--- src/rtl/program_loader_pkg.sv ---
// rtl/program_loader_pkg.sv - shared types and constants for the UART program loader
package program_loader_pkg;

  typedef enum logic [2:0] {
    S_IDLE,
    S_PSIZE,
    S_PWORD,
    S_DSIZE,
    S_DWORD,
    S_DWAIT,
    S_DONE
  } state_e;

  typedef logic [31:0] word_t;

  localparam int unsigned BYTES_PER_WORD = 4;

endpackage

--- src/rtl/program_loader_byte_assembler.sv ---
// rtl/program_loader_byte_assembler.sv - packs little-endian bytes into 32-bit fields
module byte_assembler
  import program_loader_pkg::*;
(
  input  logic       clk_i,
  input  logic       rst_i,
  input  logic [7:0] byte_i,
  input  logic       xfer_i,
  output word_t      word_o,
  output logic       word_done_o
);

  localparam logic [1:0] LAST_IDX = 2'(BYTES_PER_WORD - 1);

  logic [1:0] cnt_q, cnt_d;
  word_t      shift_q, shift_d;

  // Bytes enter at the top and shift down, so the first byte ends up in bits 7:0.
  always_comb begin
    cnt_d   = cnt_q;
    shift_d = shift_q;
    if (xfer_i) begin
      cnt_d   = cnt_q + 2'd1;
      shift_d = {byte_i, shift_q[31:8]};
    end
  end

  assign word_o      = {byte_i, shift_q[31:8]};
  assign word_done_o = xfer_i && (cnt_q == LAST_IDX);

  always_ff @(posedge clk_i) begin
    if (rst_i) begin
      cnt_q   <= 2'd0;
      shift_q <= '0;
    end else begin
      cnt_q   <= cnt_d;
      shift_q <= shift_d;
    end
  end

endmodule

--- src/rtl/program_loader.sv ---
// rtl/program_loader.sv - loads a size-prefixed program/data byte stream into IMEM and DMEM
module program_loader
  import program_loader_pkg::*;
#(
  parameter logic [31:0] DMEM_BASE = 32'h0000_0000,
  parameter int          SIZE_W    = 16
) (
  input  logic              clk,
  input  logic              rst,
  input  logic              start,
  input  logic [7:0]        byte_data,
  input  logic              byte_valid,
  output logic              byte_ready,
  output logic              imem_we,
  output logic [31:0]       imem_addr,
  output logic [31:0]       imem_wdata,
  output logic              dmem_req,
  input  logic              dmem_ack,
  output logic [31:0]       dmem_addr,
  output logic [31:0]       dmem_wdata,
  output logic [SIZE_W-1:0] prog_words,
  output logic              done
);

  state_e              state_q, state_d;
  logic [SIZE_W-1:0]   idx_q, idx_d;
  logic [SIZE_W-1:0]   dcount_q, dcount_d;
  logic [SIZE_W-1:0]   prog_words_q, prog_words_d;
  logic                imem_we_q, imem_we_d;
  word_t               imem_addr_q, imem_addr_d;
  word_t               imem_wdata_q, imem_wdata_d;
  logic                dmem_req_q, dmem_req_d;
  word_t               dmem_addr_q, dmem_addr_d;
  word_t               dmem_wdata_q, dmem_wdata_d;
  logic                done_q, done_d;

  logic                xfer;
  logic                word_done;
  word_t               asm_word;
  logic [SIZE_W-1:0]   field;
  logic [SIZE_W-1:0]   idx_inc;

  assign xfer    = byte_valid && byte_ready;
  assign field   = asm_word[SIZE_W-1:0];
  assign idx_inc = idx_q + SIZE_W'(1);

  byte_assembler u_asm (
    .clk_i       (clk),
    .rst_i       (rst),
    .byte_i      (byte_data),
    .xfer_i      (xfer),
    .word_o      (asm_word),
    .word_done_o (word_done)
  );

  always_comb begin
    state_d      = state_q;
    idx_d        = idx_q;
    dcount_d     = dcount_q;
    prog_words_d = prog_words_q;
    imem_we_d    = 1'b0;
    imem_addr_d  = imem_addr_q;
    imem_wdata_d = imem_wdata_q;
    dmem_req_d   = dmem_req_q;
    dmem_addr_d  = dmem_addr_q;
    dmem_wdata_d = dmem_wdata_q;
    done_d       = done_q;
    byte_ready   = 1'b0;

    case (state_q)
      S_IDLE, S_DONE: begin
        if (start) begin
          state_d = S_PSIZE;
          done_d  = 1'b0;
        end
      end
      S_PSIZE: begin
        byte_ready = 1'b1;
        if (word_done) begin
          prog_words_d = field;
          idx_d        = '0;
          state_d      = (field != '0) ? S_PWORD : S_DSIZE;
        end
      end
      S_PWORD: begin
        byte_ready = 1'b1;
        if (word_done) begin
          imem_we_d    = 1'b1;
          imem_addr_d  = 32'(idx_q);
          imem_wdata_d = asm_word;
          idx_d        = idx_inc;
          if (idx_inc == prog_words_q) state_d = S_DSIZE;
        end
      end
      S_DSIZE: begin
        byte_ready = 1'b1;
        if (word_done) begin
          dcount_d = field;
          idx_d    = '0;
          if (field != '0) begin
            state_d = S_DWORD;
          end else begin
            state_d = S_DONE;
            done_d  = 1'b1;
          end
        end
      end
      S_DWORD: begin
        byte_ready = 1'b1;
        if (word_done) begin
          dmem_req_d   = 1'b1;
          dmem_addr_d  = DMEM_BASE + (32'(idx_q) << 2);
          dmem_wdata_d = asm_word;
          state_d      = S_DWAIT;
        end
      end
      S_DWAIT: begin
        // Byte intake is stalled here so the request fields cannot change under the memory.
        if (dmem_ack) begin
          dmem_req_d = 1'b0;
          idx_d      = idx_inc;
          if (idx_inc == dcount_q) begin
            state_d = S_DONE;
            done_d  = 1'b1;
          end else begin
            state_d = S_DWORD;
          end
        end
      end
      default: state_d = S_IDLE;
    endcase
  end

  always_ff @(posedge clk) begin
    if (rst) begin
      state_q      <= S_IDLE;
      idx_q        <= '0;
      dcount_q     <= '0;
      prog_words_q <= '0;
      imem_we_q    <= 1'b0;
      imem_addr_q  <= '0;
      imem_wdata_q <= '0;
      dmem_req_q   <= 1'b0;
      dmem_addr_q  <= '0;
      dmem_wdata_q <= '0;
      done_q       <= 1'b0;
    end else begin
      state_q      <= state_d;
      idx_q        <= idx_d;
      dcount_q     <= dcount_d;
      prog_words_q <= prog_words_d;
      imem_we_q    <= imem_we_d;
      imem_addr_q  <= imem_addr_d;
      imem_wdata_q <= imem_wdata_d;
      dmem_req_q   <= dmem_req_d;
      dmem_addr_q  <= dmem_addr_d;
      dmem_wdata_q <= dmem_wdata_d;
      done_q       <= done_d;
    end
  end

  assign imem_we    = imem_we_q;
  assign imem_addr  = imem_addr_q;
  assign imem_wdata = imem_wdata_q;
  assign dmem_req   = dmem_req_q;
  assign dmem_addr  = dmem_addr_q;
  assign dmem_wdata = dmem_wdata_q;
  assign prog_words = prog_words_q;
  assign done       = done_q;

endmodule

--- config.mk ---
export PLATFORM = ihp-sg13g2
export DESIGN_NAME = program_loader
export DESIGN_NICKNAME = d
export VERILOG_FILES = /design/src/rtl/program_loader_pkg.sv /design/src/rtl/program_loader_byte_assembler.sv /design/src/rtl/program_loader.sv
export SDC_FILE = /design/constraint.sdc
export NUM_CORES = 1
export LEC_CHECK = 0
export BUFFER_PORTS_ARGS = -buffer_cell sg13g2_buf_2
export CAP_MARGIN = 40
export CORE_MARGIN = 22
export CORE_UTILIZATION = 55
export DETAILED_ROUTE_END_ITERATION = 7
export HOLD_SLACK_MARGIN = 0.1
export MAX_ROUTING_LAYER = Metal4
export PLACE_DENSITY = 0.8
export SYNTH_ARGS = -nofsm -noshare
export SYNTH_HDL_FRONTEND = slang
export SYNTH_SLANG_ARGS = --single-unit
--- constraint.sdc ---
create_clock -name clk -period 2.4 [get_ports clk]
set_input_delay 0.12 -clock clk [delete_from_list [all_inputs] [get_ports clk]]
set_output_delay 0.12 -clock clk [all_outputs]
set_load 0.03 [all_outputs]
[Word-level counts from Yosys, hierarchy flattened]
Index checks and enable logic that the tools add are counted.
Storage, ports and cells
  bits in registers: 184
  bits in latches: 0
  RAM bits: 0
  memory bits (read-only): 0
  input port bits: 13
  output and inout port bits: 148
  word-level logic and storage cells: 80
  memories kept: 0
Cells by class
  add/subtract/negate cells: 2
  $mul: 0
  divide/modulo/power cells: 0
  $lt $le $gt $ge: 0
  equal/unequal tests: 19
  shift operators: 0
  multiplexer cells: 26
  bitwise gates (word level): 1
  reduce and logical (&&, ||, !) cells: 19
Operators by type and width (count)
  16-bit two-way mux: 3
  16-bit one-hot mux with 3 select lines: 1
  16-bit equality test: 2
  3-bit two-way mux: 7
  3-bit one-hot mux with 6 select lines: 1
  16-bit by 1-bit adder with 16-bit output, second input constant: 1
  16-bit nonzero test: 1
  1-bit two-way mux: 10
  2-bit by 1-bit != test with 1-bit output, second input constant: 5
  2-bit != test, second input constant: 5
  3-bit equality test, second input constant: 3
  2-bit AND reduction: 4
  7-bit AND reduction: 1
  3-bit by 2-bit equality test with 1-bit output, second input constant: 2
  6-bit AND reduction: 1
  3-bit nonzero test: 2
  2-bit OR reduction: 3
  2-bit two-way mux: 2
  4-bit AND reduction: 1
  4-bit OR reduction: 1
  3-bit by 1-bit equality test with 1-bit output, second input constant: 1
  3-bit zero test: 1
  1-bit one-hot mux with 3 select lines: 1
  3-bit AND reduction: 1
  other kinds (6): 7

[Logic depth before layout (Yosys ltp)]
  word-level depth: 7
  gate-level depth with buffers: 11
  depth with buffers taken out: 7

[Modules after synthesis]
Synthesis repeated with hierarchy kept, for this count alone.
Unflattened totals
  cell total of the unflattened synthesis: 1057
  area total of the unflattened synthesis: 16593.7 µm²
Modules (own cells, without submodules)
  program_loader: times used 1, cells each 934, area each 14162.4 µm², seq. area each 7348.3 µm²
  byte_assembler: times used 1, cells each 123, area each 2431.3 µm², seq. area each 1273.7 µm²

[Worst setup path after synthesis]
Ideal clock, no wire load.
  kind: register to register
  start point: reg idx_q[5]
  end point: reg state_q[1]
  library setup time: 0.122 ns
  data arrival time: 1.458 ns
  required time: 2.278 ns
  path slack: 0.820 ns
  stages on the path, launching flop included: 11
  buffers on the path: 3
  period minus slack after synthesis: 1.580 ns
  cell sequence: dfrbpq_1 > buf_8 > nand4_1 > buf_2 > nor4_2 > and3_1 > buf_2 > xnor2_1 > nor4_1 > a21o_1 > mux2_1
Between the ends
  cells in the longest elaborated chain, start to end: 5
  elaborated cells between the ends (all ways): 8
  classes of those cells: 1 x add/sub; 3 x eq/ne; 3 x mux; 1 x reduce/logical
RTL lines
  start, declared: line program_loader.sv:26  | logic [SIZE_W-1:0] idx_q, idx_d;
  start signal, assigned: line program_loader.sv:149  | idx_q <= idx_d;
  16-bit by 1-bit adder with 16-bit output *: line program_loader.sv:45  | assign idx_inc = idx_q + SIZE_W'(1);
  16-bit equality test: line program_loader.sv:122  | if (idx_inc == dcount_q) begin
  2-bit two-way mux: line program_loader.sv:122
  3-bit two-way mux: line program_loader.sv:119  | if (dmem_ack) begin
  3-bit one-hot mux with 6 select lines: line program_loader.sv:70  | case (state_q)
  end signal, assigned: line program_loader.sv:148  | state_q <= state_d;
  end, declared: line program_loader.sv:25  | state_e state_q, state_d;
Mark *: on every way between the ends. The rest lies on a longest branch, timed or not. The select of a mux whose other input is x is not followed.
A chain may end at the register's enable or synchronous reset.

[Worst setup path in the final report]
  start point: reg idx_q[6]
  end point: reg done_q, in the netlist done
Between the ends
  cells in the longest elaborated chain, start to end: 4
RTL lines
  16-bit by 1-bit adder with 16-bit output: line program_loader.sv:45
  16-bit equality test: line program_loader.sv:122
  2-bit != test (no source line)
  6-bit AND reduction (no source line)
  end signal, assigned: line program_loader.sv:158  | done_q <= done_d;
  end, declared: line program_loader.sv:35  | logic done_q, done_d;
Every way passes these cells.

==> metrics.txt <==
# TYPE chip_impl_metric gauge
chip_impl_info{name="synthFlopType",value="sg13g2_dfrbpq_1"} 1
chip_impl_info{name="final_cell_mix",value="sg13g2_nand2_1, sg13g2_a21oi_1, sg13g2_dfrbpq_1, sg13g2_tiehi, sg13g2_buf_2"} 1
chip_impl_metric{name="cts_num_sinks",unit=""} 176
chip_impl_metric{name="post-route-drc-count",unit=""} 0
chip_impl_metric{name="routabilityCongestion",unit=""} 0.6893
chip_impl_metric{name="synth_area",unit="sq mm"} 0.01642
chip_impl_metric{name="netlist_cell_types",unit=""} 32
chip_impl_info{name="startpoint_type",value="flop"} 1
chip_impl_metric{name="detail_route.first_pass.iterations",unit=""} 5
chip_impl_metric{name="min_period_over_period",unit="%"} 84.48
chip_impl_metric{name="syn_avg_cell_area",unit="sq um"} 15.35
chip_impl_metric{name="required",unit="ns"} 2.62
chip_impl_metric{name="core_area",unit="sq mm"} 0.02931
chip_impl_metric{name="grt_max_degree",unit=""} 17
chip_impl_info{name="worst_hold_check_path_type",value="reg2reg"} 1
chip_impl_metric{name="ir_drop",unit="mV"} 8.452
chip_impl_metric{name="place_hpwl",unit="microns"} 28560
chip_impl_info{name="clock_tree_from_tritoncts",value="done"} 1
chip_impl_metric{name="max_slew.worst_pin.slew",unit="ns"} 0.3990
chip_impl_metric{name="floorplan.die_area",unit="sq mm"} 0.04700
chip_impl_metric{name="floorplan.initialDensity",unit="%"} 56.02
chip_impl_metric{name="n_antenna_cell",unit=""} 0
chip_impl_metric{name="grt_first_pass_wirelength",unit="microns"} 57240
chip_impl_metric{name="drv_fanout",unit=""} 1
chip_impl_metric{name="avgRoutedWirePerCell",unit="microns"} 25.75
chip_impl_metric{name="clock_tree.buffer_depth",unit=""} 3
chip_impl_metric{name="cp_max_fo",unit=""} 8
chip_impl_metric{name="post-cts-setup-buffer-count",unit=""} 0
chip_impl_metric{name="power_density",unit="mW/mm^2"} 352.6
chip_impl_metric{name="p_r_area_growth_vs_syn",unit="%"} 24.42
chip_impl_info{name="cts_root_buf",value="sg13g2_buf_8"} 1
chip_impl_metric{name="nWellTaps",unit=""} 0
chip_impl_metric{name="num_io_pins",unit=""} 161
chip_impl_metric{name="ys_warnings",unit=""} 1
chip_impl_metric{name="worstSkewPairLatency",unit="ns"} 0.38
chip_impl_info{name="violations",value="fanout limit"} 1
chip_impl_metric{name="drtAntennaViolNets",unit=""} 0
chip_impl_metric{name="dieHeight",unit="microns"} 216.8
chip_impl_metric{name="synth_cells",unit=""} 1070
chip_impl_metric{name="vias_post_dr",unit=""} 8165
chip_impl_metric{name="fillerInstances",unit=""} 1416
chip_impl_metric{name="fmax",unit="MHz"} 493.2
chip_impl_info{name="worst-setup-path-type",value="reg2reg"} 1
chip_impl_metric{name="slew_violations",unit=""} 0
chip_impl_metric{name="p_leak",unit="uW"} 0.6622
chip_impl_metric{name="timing.final.hold_violations",unit=""} 0
chip_impl_metric{name="synth_seq_area_share",unit="%"} 52.51
chip_impl_metric{name="nNetsFinal",unit=""} 1442
chip_impl_metric{name="clk_transition_reported_paths",unit="ns"} 0.03
chip_impl_metric{name="arrival_time_at_the_worst_endpoint",unit="ns"} 2.25
chip_impl_info{name="setup_repair_after_global_routing_missed_its_margin",value="no"} 1
chip_impl_metric{name="site_rows",unit=""} 45
chip_impl_info{name="critPathCaptureType",value="flop"} 1
chip_impl_metric{name="dr.first_iter.drc_count",unit=""} 487
chip_impl_metric{name="tritoncts.num_buffers",unit=""} 49
chip_impl_metric{name="htreeDepth",unit=""} 5
chip_impl_metric{name="fin_util",unit="%"} 69.70
chip_impl_metric{name="maxSlewHeadroom",unit="%"} 84.09
chip_impl_metric{name="final_layout_size_suffix_gt1_share",unit="%"} 12.34
chip_impl_metric{name="port-buffer-count",unit=""} 128
chip_impl_metric{name="drt_wl_total",unit="microns"} 37160
chip_impl_metric{name="antenna_violations_before_repair",unit=""} 0
chip_impl_metric{name="fin_worst_skew",unit="ns"} 0.01674
chip_impl_metric{name="max_cap_violations",unit=""} 0
chip_impl_metric{name="grt_usage",unit="%"} 14.53
chip_impl_metric{name="globalRouteOverflowTotal",unit=""} 0
chip_impl_metric{name="setup_tns",unit="ns"} 0
chip_impl_metric{name="dieWidth",unit="microns"} 216.8
chip_impl_metric{name="grt_pass1_vias",unit=""} 8164
chip_impl_metric{name="setup_viol",unit=""} 0
chip_impl_metric{name="synth_seq_cells",unit=""} 176
chip_impl_metric{name="vias_per_cell",unit=""} 5.658
chip_impl_metric{name="min_period",unit="ns"} 2.027
chip_impl_info{name="layout.cells.most_common",value="sg13g2_nand2_1"} 1
chip_impl_info{name="status",value="complete, but fails checks"} 1
-- final timing paths --
path,slack (ns),to,cells past startpoint,from
min reg2reg,0.29,imem_addr[13],2,imem_addr[13]
max,0.37,done,8,idx_q[6]
max reg2reg,0.37,done,8,idx_q[6]
min,0.29,imem_addr[13],2,imem_addr[13]
-- per-stage QoR --
stage                     area (sq um)  setup slack [ns]  instances  total power [uW]  hold WS (ns)
final                            20430            0.3726       1443              7203        0.2942
after floorplan                  17920            0.8199       1276              4218        0.2258
after global placement           18610            0.5304       1364              4259        0.2856
after CTS                        20430            0.4242       1443              7212        0.2904
after global routing             20430            0.2436       1443              7389        0.3067
after detailed placement         18610            0.4142       1364              4263        0.2893
-- cells by family (layout without fill, tap and decap cells) --
family	after synthesis	after routing	share of synthesized area, %
simple gates	472	472	23.26
xor+xnor	28	28	2.475
compound gates	236	236	13.64
buf+inv	153	320	7.691
flops	176	176	52.51
mux	3	3	0.3315
other cells	2	208	0.08840
-- area by class of cell --
cell class | count | area [sq um] | share of cell area, %
clock buffer | 49 | 1504 | 7.362
clock inverter | 16 | 87.09 | 0.4263
inverter | 13 | 70.76 | 0.3464
multi-input combinational | 739 | 6521 | 31.92
sequential | 176 | 8622 | 42.20
tie | 208 | 1510 | 7.389
timing repair buffer | 242 | 2116 | 10.36
-- critical path, stage by stage, from the launching register on --
cell and delay [ns]:
sg13g2_dfrbpq_1 0.26, sg13g2_nand4_1 0.35, sg13g2_buf_1 0.19, sg13g2_nor4_1 0.25, sg13g2_a22oi_1 0.15, sg13g2_a221oi_1 0.16, sg13g2_nand4_1 0.23, sg13g2_a21o_1 0.16
sg13g2_a221oi_1 0.13
-- power by group --
part	switching, uW	internal, uW	total [uW]
Sequential	18.1	4000	4020
Combinational	176	62.7	239
Clock	949	2000	2950
Total	1140	6060	7200
-- registers in the layout, indices dropped and copies added, names as in the netlist, 2 cells and up --
signal / count
dcount_q: 16
dmem_addr: 16
dmem_wdata: 32
idx_q: 16
imem_addr: 16
imem_wdata: 32
prog_words: 16
state_q: 3
u_asm.cnt_q: 2
u_asm.shift_q: 24
-- synth_stat cells, types with 3 or more instances --
cell / n / area share, %
sg13g2_nand3_1: 9 / 0.50
sg13g2_nand2b_1: 7 / 0.39
sg13g2_nand2_1: 320 / 14
sg13g2_nand3b_1: 6 / 0.46
sg13g2_buf_8: 7 / 1.0
sg13g2_or4_1: 3 / 0.27
sg13g2_a21o_1: 5 / 0.39
sg13g2_nand4_1: 15 / 0.99
sg13g2_mux2_1: 3 / 0.33
sg13g2_a221oi_1: 12 / 1.1
sg13g2_xor2_1: 14 / 1.2
sg13g2_nor4_1: 11 / 0.73
sg13g2_buf_2: 13 / 0.72
sg13g2_nor2_1: 38 / 1.7
sg13g2_and3_1: 10 / 0.77
sg13g2_xnor2_1: 14 / 1.2
sg13g2_or3_1: 4 / 0.31
sg13g2_or2_1: 6 / 0.33
sg13g2_buf_1: 119 / 5.3
sg13g2_a22oi_1: 9 / 0.59
sg13g2_and2_1: 7 / 0.39
sg13g2_dfrbpq_1: 176 / 53
sg13g2_nor3_1: 7 / 0.39
sg13g2_inv_1: 13 / 0.43
sg13g2_a21oi_1: 180 / 9.9
sg13g2_nor2b_1: 21 / 1.2
sg13g2_and4_1: 7 / 0.62
sg13g2_o21ai_1: 30 / 1.7
-- repair_timing --
action	in CTS	in global routing
hold buffers	14	0
gates resized for setup	0	0
hold endpoints to repair	40	0
-- layer usage --
| layer | wire [microns] | up-vias | GRT usage (%) |
|---|---|---|---|
| Metal1 | - | 4184 | - |
| Metal2 | 19740 | 3698 | 27.40 |
| Metal3 | 15500 | 283 | 15.62 |
| Metal4 | 1922 | 0 | 0.2432 |
| Metal5 | 0 | - | - |
Note: power is estimated with default switching activity, not from simulation.
